**config.mk**
```make
export PLATFORM = asap7
export DESIGN_NAME = mul_sequencer_flat
export DESIGN_NICKNAME = d
export VERILOG_FILES = /design/src/rtl/mul_pkg.sv /design/src/rtl/mul_sequencer_if.sv /design/src/rtl/mul_sequencer.sv /design/src/flat_wrapper.sv
export SDC_FILE = /design/constraint.sdc
export NUM_CORES = 1
export LEC_CHECK = 0
export BUFFER_PORTS_ARGS = -buffer_cell BUFx2_ASAP7_75t_R
export CORE_MARGIN = 3
export CORE_UTILIZATION = 45
export CORNER = TC
export DETAILED_ROUTE_END_ITERATION = 6
export GPL_TIMING_DRIVEN = 0
export HOLD_SLACK_MARGIN = 15.0
export PLACE_DENSITY = 0.63
export SLEW_MARGIN = 20
export SYNTH_ARGS = -nofsm -noshare
export SYNTH_HDL_FRONTEND = slang
export SYNTH_SLANG_ARGS = --single-unit
```
**constraint.sdc**
```tcl
# times in ps, capacitances in fF
create_clock -name clk -period 548 [get_ports clk]
set_clock_uncertainty 15 [all_clocks]
set_input_delay 109.6 -clock clk [delete_from_list [all_inputs] [get_ports clk]]
set_output_delay 109.6 -clock clk [all_outputs]
set_load 5 [all_outputs]
```
**src/rtl/mul_pkg.sv**
```systemverilog
// -----------------------------------------------------------------------------
// mul_pkg
// Shared definitions for the iterative multiply unit and the core decoder.
//   MUL_WIDTH   : default operand/result width.
//   ALU_MUL     : ALUControl code the decoder emits for MUL.
//   mul_state_e : sequencer state encoding (IDLE / RUN / DONE).
// -----------------------------------------------------------------------------
package mul_pkg;

    localparam int MUL_WIDTH = 32;

    localparam logic [2:0] ALU_MUL = 3'b110;

    typedef enum logic [1:0] {
        MS_IDLE = 2'b00,
        MS_RUN  = 2'b01,
        MS_DONE = 2'b10
    } mul_state_e;

endpackage

```
**src/rtl/mul_sequencer_if.sv**
```systemverilog
// -----------------------------------------------------------------------------
// mul_sequencer_if
// Request/response bundle between the core's main FSM (master) and the
// multiply sequencer (slave).
//   master drives : Start, SrcA, SrcB, SetFlags
//   slave drives  : Busy, Done, Result, FlagN, FlagZ, FlagWNZ
//
// Handshake: Start is a one-shot request, not a valid/ready pair. It is
// accepted only on a cycle where the unit is idle (Busy=0 and Done=0); SrcA,
// SrcB and SetFlags are captured on that same edge. A Start seen while Busy or
// Done is high is dropped. Done is a single-cycle completion pulse with Result
// and the flags valid; Result stays put until the next accepted Start.
// -----------------------------------------------------------------------------
interface mul_sequencer_if
    import mul_pkg::*;
#(
    parameter int WIDTH = MUL_WIDTH
);

    logic             Start;
    logic [WIDTH-1:0] SrcA;
    logic [WIDTH-1:0] SrcB;
    logic             SetFlags;
    logic             Busy;
    logic             Done;
    logic [WIDTH-1:0] Result;
    logic             FlagN;
    logic             FlagZ;
    logic             FlagWNZ;

    modport master (
        output Start, SrcA, SrcB, SetFlags,
        input  Busy, Done, Result, FlagN, FlagZ, FlagWNZ
    );

    modport slave (
        input  Start, SrcA, SrcB, SetFlags,
        output Busy, Done, Result, FlagN, FlagZ, FlagWNZ
    );

endinterface

```
**src/rtl/mul_sequencer.sv**
```systemverilog
// -----------------------------------------------------------------------------
// mul_sequencer
// Iterative shift-add multiplier for the MUL instruction. Produces the low
// WIDTH bits of SrcA*SrcB, plus N/Z flag values and an N/Z write enable.
// C/V are never touched by this unit.
//
// Ports:
//   clk       : system clock, rising edge
//   reset     : synchronous, active-high
//   bus       : mul_sequencer_if.slave (Start/SrcA/SrcB/SetFlags in,
//               Busy/Done/Result/FlagN/FlagZ/FlagWNZ out)
//   state_dbg : current FSM state, for observation only
//
// Build option:
//   MUL_EARLY_EXIT_EN : when defined, RUN also ends as soon as the remaining
//                       multiplier bits are all zero, so latency depends on
//                       the highest set bit of SrcB. Default: fixed WIDTH
//                       RUN cycles.
// -----------------------------------------------------------------------------
module mul_sequencer
    import mul_pkg::*;
#(
    parameter int WIDTH = MUL_WIDTH
) (
    input  logic                  clk,
    input  logic                  reset,
    mul_sequencer_if.slave        bus,
    output mul_state_e            state_dbg
);

    localparam int CNT_W = (WIDTH > 1) ? $clog2(WIDTH) : 1;
    localparam logic [CNT_W-1:0] LAST_CNT = CNT_W'(WIDTH - 1);

    mul_state_e       state_q, state_d;
    logic [WIDTH-1:0] mcand_q, mcand_d;
    logic [WIDTH-1:0] mplier_q, mplier_d;
    logic [WIDTH-1:0] acc_q, acc_d;
    logic [WIDTH-1:0] result_q, result_d;
    logic [CNT_W-1:0] count_q, count_d;
    logic             sflag_q, sflag_d;

    logic [WIDTH-1:0] acc_step;
    logic [WIDTH-1:0] mplier_shift;
    logic             last_step;

    // One shift-add step; the add wraps mod 2^WIDTH.
    assign acc_step     = mplier_q[0] ? (acc_q + mcand_q) : acc_q;
    assign mplier_shift = mplier_q >> 1;

`ifdef MUL_EARLY_EXIT_EN
    // Nothing left to add once the shifted multiplier is empty.
    assign last_step = (count_q == LAST_CNT) || (mplier_shift == '0);
`else
    assign last_step = (count_q == LAST_CNT);
`endif

    always_comb begin
        state_d  = state_q;
        mcand_d  = mcand_q;
        mplier_d = mplier_q;
        acc_d    = acc_q;
        result_d = result_q;
        count_d  = count_q;
        sflag_d  = sflag_q;

        case (state_q)
            MS_IDLE: begin
                if (bus.Start) begin
                    mcand_d  = bus.SrcA;
                    mplier_d = bus.SrcB;
                    acc_d    = '0;
                    count_d  = '0;
                    sflag_d  = bus.SetFlags;
                    state_d  = MS_RUN;
                end
            end
            MS_RUN: begin
                acc_d    = acc_step;
                mcand_d  = mcand_q << 1;
                mplier_d = mplier_shift;
                count_d  = count_q + CNT_W'(1);
                if (last_step) begin
                    // Result takes this cycle's add, not the stale acc_q.
                    result_d = acc_step;
                    state_d  = MS_DONE;
                end
            end
            MS_DONE: begin
                state_d = MS_IDLE;
            end
            default: begin
                state_d = MS_IDLE;
            end
        endcase
    end

    always_ff @(posedge clk) begin
        if (reset) begin
            state_q  <= MS_IDLE;
            mcand_q  <= '0;
            mplier_q <= '0;
            acc_q    <= '0;
            result_q <= '0;
            count_q  <= '0;
            sflag_q  <= 1'b0;
        end else begin
            state_q  <= state_d;
            mcand_q  <= mcand_d;
            mplier_q <= mplier_d;
            acc_q    <= acc_d;
            result_q <= result_d;
            count_q  <= count_d;
            sflag_q  <= sflag_d;
        end
    end

    assign bus.Busy    = (state_q == MS_RUN);
    assign bus.Done    = (state_q == MS_DONE);
    assign bus.Result  = result_q;
    assign bus.FlagN   = result_q[WIDTH-1];
    assign bus.FlagZ   = (result_q == '0);
    assign bus.FlagWNZ = sflag_q && (state_q == MS_DONE);
    assign state_dbg   = state_q;

endmodule

```
**src/flat_wrapper.sv**
```systemverilog
// flat-port wrapper written by rule: the top's interface ports become plain ports
module mul_sequencer_flat import mul_pkg::*;
#(
    parameter int WIDTH = MUL_WIDTH
)
  (clk, reset, state_dbg, bus_Start, bus_SrcA, bus_SrcB, bus_SetFlags, bus_Busy, bus_Done, bus_Result, bus_FlagN, bus_FlagZ, bus_FlagWNZ);
  mul_sequencer_if #(.WIDTH(WIDTH)) bus_i ();
  input  logic clk;
  input  logic reset;
  output mul_state_e state_dbg;
  input wire logic [$bits(bus_i.Start)-1:0] bus_Start;
  input wire logic [$bits(bus_i.SrcA)-1:0] bus_SrcA;
  input wire logic [$bits(bus_i.SrcB)-1:0] bus_SrcB;
  input wire logic [$bits(bus_i.SetFlags)-1:0] bus_SetFlags;
  output wire logic [$bits(bus_i.Busy)-1:0] bus_Busy;
  output wire logic [$bits(bus_i.Done)-1:0] bus_Done;
  output wire logic [$bits(bus_i.Result)-1:0] bus_Result;
  output wire logic [$bits(bus_i.FlagN)-1:0] bus_FlagN;
  output wire logic [$bits(bus_i.FlagZ)-1:0] bus_FlagZ;
  output wire logic [$bits(bus_i.FlagWNZ)-1:0] bus_FlagWNZ;
  assign bus_i.Start = bus_Start;
  assign bus_i.SrcA = bus_SrcA;
  assign bus_i.SrcB = bus_SrcB;
  assign bus_i.SetFlags = bus_SetFlags;
  assign bus_Busy = bus_i.Busy;
  assign bus_Done = bus_i.Done;
  assign bus_Result = bus_i.Result;
  assign bus_FlagN = bus_i.FlagN;
  assign bus_FlagZ = bus_i.FlagZ;
  assign bus_FlagWNZ = bus_i.FlagWNZ;
  mul_sequencer #(.WIDTH(WIDTH)) u_core (.clk(clk), .reset(reset), .bus(bus_i), .state_dbg(state_dbg));
endmodule
```
==> key figures, run 1 <==
GRT
  – Largest net degree at the start of global routing: 18
  – Vias in the first global route: 9792
  – First-pass GRT wire length: 5.68 mm
  – Grt ovf: 0
  – Tot GR Track Use: 7.99%

Logic synthesis
  – Yosys warnings: 1
  – Most used flip-flop cell after synthesis: DFFHQNx1
  – Synth area leaders: DFFHQNx1 28%, AOI211x1 8.6%, OA211x2 8.0%
  – Synth unique cells: 45
  – Avg Inst Size Synth: 0.129 µm²
  – Synth Cell Area: 144 µm²
  – Synth Register Bits: 136
  – Yosys top cell by area: DFFHQNx1
  – Synth top area share: 27.6%
  – Post-Syn Nets: 1186
  – Cell with the most instances after synthesis: DFFHQNx1
  – Sequential fraction of the synthesis area: 27.6%
  – Synth top cells by count: 136 x DFFHQNx1, 124 x NAND2x1, 98 x OA211x2
  – Synth Instances: 1117
  – Post-synth ARST share: 0%

Clock tree
  – # resized after CTS: 0
  – CTS tree: built
  – Number of buffers created by CTS: 17
  – CTS root buf: BUFx4
  – Clock tree buffer depth: 2
  – Worst-Skew Late Latency: 87 ps
  – Hold buffer count at cts: 0
  – Clock transition at the registers of the reported paths: 21 ps
  – H-tree depth: 4
  – Post CTS Setup Buffer Count: 0
  – # clock sinks: 136

Power
  – VDD IR max: 0.00217 V
  – Sw power: 0.000265 W
  – Leak: 145 nW
  – Clock network power share: 41.1%
  – Power Internal: 0.000549 W
  – Flop pwr share: 39.4%
  – Power density over cell area: 5000 mW/mm²
  – Sw Share: 32.5%
  – Comb pwr share: 19.5%

Routing
  – M2 WL: 1.47 mm
  – Drc violations: 0
  – Post-DRT Antenna Nets: 0
  – M4 wire len: 381 µm
  – Pre-antenna DRT Iters: 7
  – Routed WL per cell: 2.77 µm
  – Final wirelength: 3.83 mm
  – 1st-iter DRT viols: 232
  – Number of vias per cell: 7.93
  – Vias: 11000
  – M3 wire len: 1.82 mm
  – Top routing layer used: M5

Placed design
  – Placement Cell Area: 155 µm²
  – Post-DP HPWL: 2.92 mm
  – DP Worst Slack: 84.1 ps
  – Placer Congestion: 0.601
  – Port Buffer Count: 105

Layout
  – Fraction of layout cells with a size suffix above 1: 43.2%
  – Area Growth Syn to Fin: 13.2%
  – Utilization after layout: 52.0%
  – Post-route cell area: 163 µm²
  – Post-layout net count: 1310
  – # diodes: 0

Floorplan
  – Initial Util: 46.0%
  – # rows: 65
  – Die W: 23.9 µm
  – Die height: 23.9 µm
  – I/O Pins: 107
  – Core area: 313 µm²
  – Die area: 570 µm²

Min path
  – Worst hold path class: reg2reg

Run
  – Max-capacitance violation count: 0

Setup path
  – CP required: 423 ps
  – WS Path Type: reg2out
  – CP Capture Type: output pin
  – Crit path DAT: 392 ps
  – Startpoint types: register
  – Crit path max fanout: 10

STA
  – Fmax: 1940 MHz
  – RSZ-0062 raised after global routing: no
  – Final period utilization: 94.2%
  – Hold Vio Cnt, Final: 0
  – Final setup fails: 0
  – Minimum clock period: 516 ps
  – TNS Setup: 0 ps
  – Rel. slew slack: 74.5%
  – Final WS setup: 31.5 ps
  – Slew @ Worst Pin: 81.6 ps
  – Max-slew violation count: 0

Status
  – Status: finished clean
## sequential cells by signal (all words and copies together) (netlist names)
name,count
u_core.sflag_q,1
u_core.state_dbg,2
u_core.mcand_q,32
u_core.acc_q,32
u_core.mplier_q,32
u_core.count_q,5
u_core.bus.Result,32
## worst max-delay path: stages (launching register included)
cell and delay [ps]:
DFFHQNx1 73, INVx1 43, NAND2x1 24, BUFx2 45
INVx1 27, BUFx2 46, BUFx2 41
## stage by stage
step           cells  total power (W)  hold WS (ps)
2_1_floorplan   1117         0.000459          40.4
3_3_place_gp    1352         0.000489          42.0
3_5_place_dp    1352         0.000489          41.9
4_1_cts         1384         0.000816          41.7
5_1_grt         1384         0.000833          40.0
6_report        1384         0.000814          41.9
## cells by family (layout without fill, tap and decap cells)
kind of cell | count (synthesis) | count (layout) | synth area share, %
compound gates | 312 | 312 | 29.1
xor+xnor | 68 | 68 | 7.70
fa+ha+maj | 21 | 21 | 1.97
buf+inv | 192 | 329 | 8.74
flops | 136 | 136 | 27.6
simple gates | 388 | 388 | 24.9
## layout by cell type (no fill, tap or decap), types with 4 or more instances in the layout
| cell type | count |
|---|---|
| DFFHQNx1 | 136 |
| MAJx2 | 20 |
| AOI211x1 | 71 |
| OAI22x1 | 10 |
| XNOR2x2 | 22 |
| BUFx10 | 16 |
| NAND3x1 | 9 |
| INVx1 | 78 |
| AND3x1 | 34 |
| BUFx3 | 13 |
| OR2x2 | 23 |
| AND2x2 | 52 |
| AO22x1 | 7 |
| OR4x1 | 10 |
| NOR3x1 | 5 |
| XNOR2x1 | 8 |
| BUFx4f | 7 |
| NOR2x1 | 59 |
| OR3x1 | 34 |
| OA211x2 | 98 |
| AOI21x1 | 13 |
| OAI21x1 | 16 |
| AND5x1 | 6 |
| AND4x1 | 29 |
| OA21x2 | 24 |
| AO32x1 | 7 |
| AOI22x1 | 4 |
| AO221x1 | 22 |
| BUFx2 | 193 |
| CKINVDCx6p67 | 4 |
| NAND2x1 | 124 |
| AO21x1 | 22 |
| XOR2x2 | 35 |
| BUFx6f | 4 |
## power by group through the flow
| stage | clock (W) | sequential, W | combinational [W] |
|---|---|---|---|
| 3_3_place_gp | 0 | 0.000331 | 0.000158 |
| 5_1_grt | 0.000346 | 0.000321 | 0.000166 |
| 3_5_place_dp | 0 | 0.000331 | 0.000158 |
| 4_1_cts | 0.000337 | 0.000321 | 0.000159 |
| 2_1_floorplan | 0 | 0.000330 | 0.000129 |
| 6_report | 0.000335 | 0.000321 | 0.000159 |
## routing by layer
metal | vias to the layer above | GRT usage [%]
M7 | - | 0
M6 | 0 | 0
M5 | 0 | 2.25
M4 | 87 | 2.82
M3 | 582 | 15.8
M2 | 6109 | 17.8
M1 | 4194 | -
## final timing paths
path              cells past startpoint           startpoint  slack [ps]                  end
setup / recovery                      6  u_core.state_dbg[0]          32             bus_Busy
hold / removal                        1  u_core.mplier_q[22]          42  u_core.mplier_q[22]
setup reg to reg                     11    u_core.mcand_q[0]          82     u_core.acc_q[28]
hold reg to reg                       1  u_core.mplier_q[22]          42  u_core.mplier_q[22]
## final cells by class
cell class                      count  area [µm²]
Sequential cell                   136        39.7
Tap cell                          130        3.79
Clock inverter                     14        3.72
Inverter                           78        3.41
Clock buffer                       18        3.81
Timing Repair Buffer              105        7.65
Fill cell                        1683         150
Multi-Input combinational cell    789        91.5
Buffer                            114        9.16
Note: power is estimated with default switching activity, not from simulation.
==> run 2, diff against run 1 <==
- CORE_ASPECT_RATIO: unset -> 1.2
==> run 2 against run 1 <==
Critical path depth is the same; non-clock buffer count stayed put; utilization down 0.21 points; power shrank 1.9%; sequential share of layout area increased by 0.19 points; first-iteration DRC count rose by 5.2%.
==> key figures, run 2 (synthesis gave the netlist of run 1 again) <==
Clock tree
  – Hold buffer count at cts: 0 (unchanged)
  – H-tree depth: 4 (unchanged)
  – Post CTS Setup Buffer Count: 0 (unchanged)
  – Number of buffers created by CTS: 17 (unchanged)
  – Clock tree buffer depth: 2 (unchanged)
  – # resized after CTS: 0 (unchanged)
  – CTS root buf: BUFx4
  – CTS tree: built
  – Worst-Skew Late Latency: 89 ps (+2 ps)
  – Clock transition at the registers of the reported paths: 16 ps (-5 ps)
  – # clock sinks: 136 (unchanged)

GRT
  – Largest net degree at the start of global routing: 17 (-1)
  – Grt ovf: 0 (unchanged)
  – First-pass GRT wire length: 5.62 mm (-1.0%)
  – Tot GR Track Use: 7.85% (-0.15 points)
  – Vias in the first global route: 9898 (+1.1%)

Setup path
  – Startpoint types: register
  – CP max stage cell: DFFHQNx1
  – Crit path DAT: 386 ps (-6 ps)
  – WS Path Type: reg2out
  – CP Capture Type: output pin
  – CP bufs+invs: 5 (unchanged)
  – CP required: 423 ps (about the same)
  – Most frequent CP cell: BUFx2
  – Crit path max fanout: 10 (unchanged)
  – CP delay by family, top: buffers and inverters
  – Crit path cell chain: INVx1 > NAND2x1 > BUFx2 > INVx1 > BUFx2 > BUFx2
  – Largest stage delay, worst path: 72 ps (about the same)

Power
  – Sw Share: 29.3% (-3.2 points)
  – Sw power: 0.000234 W (-12%)
  – Leak: 144 nW (-0.31%)
  – Comb pwr share: 19.9% (+0.4 points)
  – VDD IR max: 0.00204 V (-6.1%)
  – Power Internal: 0.000564 W (+2.8%)
  – Flop pwr share: 40.3% (+0.9 points)
  – Clock network power share: 39.8% (-1.3 points)
  – Pwr Total: 0.000799 W (-1.9%)
  – Power density over cell area: 4950 mW/mm² (-1.1%)

Floorplan
  – # rows: 71 (+9.2%)
  – Die height: 25.6 µm (+7.1%)
  – Die W: 22.3 µm (-6.5%)
  – I/O Pins: 107 (unchanged)
  – Core area: 312 µm² (-0.37%)
  – Die area: 571 µm² (+0.16%)
  – Initial Util: 46.1% (+0.17 points)

STA
  – RSZ-0062 raised after global routing: no
  – Hold Vio Cnt, Final: 0 (unchanged)
  – TNS Setup: 0 ps (unchanged)
  – Fmax: 1960 MHz (+1.2%)
  – Max-slew violation count: 0 (unchanged)
  – Final period utilization: 93.2% (-1.1 points)
  – Slew @ Worst Pin: 78.4 ps (-3.27 ps)
  – Final setup fails: 0 (unchanged)
  – Final WS setup: 37.5 ps (+5.98 ps)
  – Minimum clock period: 511 ps (-5.98 ps)
  – Rel. slew slack: 75.5% (+1.0 points)

Layout
  – Area of the multi-input gates: 91.5 µm² (unchanged)
  – Post-route cell area: 161 µm² (-0.76%)
  – Most common cell after layout, fill and taps aside: BUFx2
  – Fraction of layout cells with a size suffix above 1: 43.2% (unchanged)
  – Post-layout net count: 1310 (unchanged)
  – Fill cells: 1673 (-0.59%)
  – Sequential cell area: 39.7 µm² (unchanged)
  – Commonest non-fill, non-tap cells in the layout: 194 x BUFx2, 136 x DFFHQNx1, 124 x NAND2x1
  – # diodes: 0 (unchanged)
  – Area Growth Syn to Fin: 12.3%

Routing
  – Routed WL per cell: 2.73 µm (-1.2%)
  – Number of vias per cell: 7.85 (-1.0%)
  – Drc violations: 0 (unchanged)
  – Final wirelength: 3.81 mm (-0.39%)
  – Pre-antenna DRT Iters: 4 (-3)
  – 1st-iter DRT viols: 244 (+5.2%)
  – Post-DRT Antenna Nets: 0 (unchanged)
  – Vias: 11000 (-0.15%)

Placed design
  – DP Worst Slack: 87.6 ps (+3.49 ps)
  – Placer Congestion: 0.599 (-0.38%)
  – Port Buffer Count: 105 (unchanged)
  – Placement Cell Area: 156 µm² (+0.23%)
  – Post-DP HPWL: 2.92 mm (+0.24%)

Run
  – Max-capacitance violation count: 0 (unchanged)

Min path
  – Worst hold path class: reg2reg

Status
  – Status: finished clean
[run 2: path summary, 6_finish.rpt]
check,startpoint,endpoint,slack [ps],cells past startpoint
worst min register to register,u_core.mplier_q[25],u_core.mplier_q[25],42,1
worst max register to register,u_core.mcand_q[0],u_core.acc_q[28],89,11
worst min-delay path,u_core.mplier_q[25],u_core.mplier_q[25],42,1
worst max-delay path,u_core.state_dbg[0],bus_Busy,37,6
[run 2: power by group through the flow]
| stage | combinational (W) | sequential (W) | clock (W) |
|---|---|---|---|
| 4_1_cts | 0.000159 | 0.000322 | 0.000320 |
| 3_3_place_gp | 0.000157 | 0.000331 | 0 |
| 5_1_grt | 0.000166 | 0.000322 | 0.000330 |
| 3_5_place_dp | 0.000158 | 0.000331 | 0 |
| 2_1_floorplan | 0.000129 | 0.000330 | 0 |
| 6_report | 0.000159 | 0.000322 | 0.000318 |
[run 2: worst register-to-register path, delay by kind of cell (launching register included)]
kind | cells | stage delay, ps
adders and majority gates | 1 | 39
AOI/OAI and AO/OA | 6 | 191
xor gates and xnor gates | 1 | 26
DFF | 1 | 75
and+or+nand+nor | 3 | 101
[run 2: per-layer routing]
metal | wire (µm) | share of wire, % | GRT usage, % | vias up
M1 | - | - | - | 4196
M2 | 1400 | 37 | 16.6 | 6011
M3 | 1830 | 48 | 15.8 | 646
M4 | 365 | 9.6 | 2.58 | 103
M5 | 212 | 5.6 | 3.07 | 0
M6 | 0 | 0 | 0 | 0
M7 | 0 | 0 | 0 | -
[run 2: through the flow]
stage	cells	hold WS, ps	utilization [%]
2_1_floorplan	1117	40.4	-
3_3_place_gp	1364	42.0	49.9
3_5_place_dp	1364	41.9	49.9
4_1_cts	1396	42.8	51.8
5_1_grt	1396	39.6	51.8
6_report	1396	41.9	51.8
[run 2: area by class of cell]
type | instances | share of cell area, %
buffer | 114 | 5.67
clock buffer | 23 | 2.85
clock inverter | 9 | 0.822
inverter | 78 | 2.11
multi-input combinational | 789 | 56.7
sequential | 136 | 24.6
tap | 142 | 2.56
timing repair buffer | 105 | 4.74
==> run 3, diff against run 2 <==
- MAX_ROUTING_LAYER: unset -> M5
==> run 3 against run 2 <==
Maximum frequency is essentially flat; critical path depth is the same; final cell count is the same; wire length shrank 0.29%; clock-buffer cell count is the same; hold slack gained 0.22 ps; combinational power is essentially flat; die area is the same; utilization is the same; sequential share of layout area is the same; critical endpoint unchanged; largest power group unchanged; highest routed layer unchanged.
==> key figures, run 3 (synthesis gave the netlist of run 1 again) <==
Setup path
  – CP bufs+invs: 5 (unchanged)
  – CP Capture Type: output pin
  – CP delay by family, top: buffers and inverters
  – Crit path DAT: 386 ps (about the same)
  – Crit path max fanout: 10 (unchanged)
  – CP max stage cell: DFFHQNx1
  – WS Path Type: reg2out
  – Largest stage delay, worst path: 72 ps (about the same)
  – Crit path cell chain: INVx1 > NAND2x1 > BUFx2 > INVx1 > BUFx2 > BUFx2
  – Most frequent CP cell: BUFx2
  – CP required: 423 ps (about the same)
  – Startpoint types: register

Power
  – Flop pwr share: 40.3% (about the same)
  – Leak: 144 nW (unchanged)
  – Power Internal: 0.000564 W (about the same)
  – Sw Share: 29.4% (about the same)
  – Pwr Total: 0.000799 W (about the same)
  – Power density over cell area: 4950 mW/mm² (about the same)
  – Sw power: 0.000235 W (about the same)
  – VDD IR max: 0.00204 V (about the same)
  – Comb pwr share: 19.9% (about the same)
  – Clock network power share: 39.9% (about the same)

Routing
  – Number of vias per cell: 7.79 (-0.77%)
  – 1st-iter DRT viols: 293 (+20%)
  – Final wirelength: 3.80 mm (-0.29%)
  – M4 wire len: 330 µm (-9.6%)
  – Routed WL per cell: 2.72 µm (-0.29%)
  – Pre-antenna DRT Iters: 4 (unchanged)
  – Vias: 10900 (-0.77%)
  – M3 wire len: 1.85 mm (+1.3%)
  – Drc violations: 0 (unchanged)
  – Post-DRT Antenna Nets: 0 (unchanged)
  – M2 WL: 1.44 mm (+2.2%)

Layout
  – Commonest non-fill, non-tap cells in the layout: 194 x BUFx2, 136 x DFFHQNx1, 124 x NAND2x1
  – Fraction of layout cells with a size suffix above 1: 43.2% (unchanged)
  – Area of the multi-input gates: 91.5 µm² (unchanged)
  – Sequential cell area: 39.7 µm² (unchanged)
  – Utilization after layout: 51.8% (unchanged)
  – Most common cell after layout, fill and taps aside: BUFx2
  – Area Growth Syn to Fin: 12.3% (unchanged)
  – Fill cells: 1673 (unchanged)
  – Post-layout net count: 1310 (unchanged)
  – Fin cells: 1396 (unchanged)
  – # diodes: 0 (unchanged)

Clock tree
  – Hold buffer count at cts: 0 (unchanged)
  – Post CTS Setup Buffer Count: 0 (unchanged)
  – # clock sinks: 136 (unchanged)
  – Number of buffers created by CTS: 17 (unchanged)
  – Worst-Skew Late Latency: 89 ps (about the same)
  – Clock tree buffer depth: 2 (unchanged)
  – Clock transition at the registers of the reported paths: 17 ps (about the same)
  – CTS tree: built
  – CTS root buf: BUFx4
  – H-tree depth: 4 (unchanged)
  – # resized after CTS: 0 (unchanged)

Placed design
  – Post-DP HPWL: 2.92 mm (unchanged)
  – Port Buffer Count: 105 (unchanged)
  – # placed instances: 1364 (unchanged)
  – DP Worst Slack: 87.5 ps (-0.0679 ps)
  – Placer Congestion: 0.675 (+13%)

Status
  – Status: finished clean

STA
  – Max-slew violation count: 0 (unchanged)
  – Slew @ Worst Pin: 77.0 ps (-1.38 ps)
  – RSZ-0062 raised after global routing: no
  – Final WS setup: 37.1 ps (-0.369 ps)
  – Final period utilization: 93.2% (about the same)
  – Minimum clock period: 511 ps (+0.369 ps)
  – TNS Setup: 0 ps (unchanged)
  – Final setup fails: 0 (unchanged)
  – Hold Vio Cnt, Final: 0 (unchanged)
  – Rel. slew slack: 75.9% (+0.43 points)
  – Fmax: 1960 MHz (about the same)

Floorplan
  – Die W: 22.3 µm (unchanged)
  – Core area: 312 µm² (unchanged)
  – Die area: 571 µm² (unchanged)
  – Initial Util: 46.1% (unchanged)
  – Die height: 25.6 µm (unchanged)
  – # rows: 71 (unchanged)
  – I/O Pins: 107 (unchanged)

GRT
  – Vias in the first global route: 9826 (-0.73%)
  – Grt ovf: 0 (unchanged)
  – First-pass GRT wire length: 5.63 mm (+0.27%)
  – Tot GR Track Use: 10.2% (+2.4 points)
  – Largest net degree at the start of global routing: 17 (unchanged)

Run
  – Max-capacitance violation count: 0 (unchanged)

Min path
  – Worst hold path class: reg2reg
## run 3: cell counts in the layout (fill, tap and decap cells not counted)
No cell type changed its count.
## run 3: worst paths after layout
check / start / to / slack, ps / depth (start not counted)
worst max-delay path: u_core.state_dbg[0] / bus_Busy / 37 / 6
worst max register to register: u_core.mcand_q[0] / u_core.acc_q[28] / 87 / 11
worst min-delay path: u_core.mplier_q[25] / u_core.mplier_q[25] / 42 / 1
worst min register to register: u_core.mplier_q[25] / u_core.mplier_q[25] / 42 / 1
## run 3: worst reg2reg max path, stage by stage (launching register included)
cell      delay, ps
DFFHQNx1         75
NOR2x1           27
FAx1             39
OAI21x1          25
AO221x1          46
NAND3x1          34
AO21x1           26
AND3x1           41
OA211x2          41
XNOR2x1          26
OA211x2          33
AO221x1          20
## run 3: layer usage
metal / vias to the layer above / part of all wire (%) / track usage [%]
M4: 108 / 8.7 / 2.37
M2: 5957 / 38 / 16.7
M6: 0 / 0 / -
M5: 0 / 4.8 / 2.59
M1: 4196 / - / -
M3: 611 / 49 / 16.3
M7: - / 0 / -
## run 3: power by group through the flow
stage	Sequential, W	Clock (W)	Combinational, W
after floorplan	0.000330	0	0.000129
after CTS	0.000322	0.000320	0.000159
after global placement	0.000331	0	0.000157
final	0.000322	0.000318	0.000159
after global routing	0.000322	0.000330	0.000166
after detailed placement	0.000331	0	0.000158
## run 3: per-stage QoR
| stage | area, µm² | hold slack [ps] |
|---|---|---|
| after global placement | 156 | 42.0 |
| after CTS | 161 | 42.8 |
| after floorplan | 144 | 40.4 |
| final | 161 | 42.2 |
| after global routing | 161 | 40.0 |
| after detailed placement | 156 | 41.9 |
## run 3: area by class of cell
cell class | instances | area share [%]
clock inverters | 9 | 0.822
inverters | 78 | 2.11
plain buffers | 114 | 5.67
clock buffers | 23 | 2.85
well taps | 142 | 2.56
repair buffers | 105 | 4.74
multi-input cells | 789 | 56.7
flip-flops and latches | 136 | 24.6
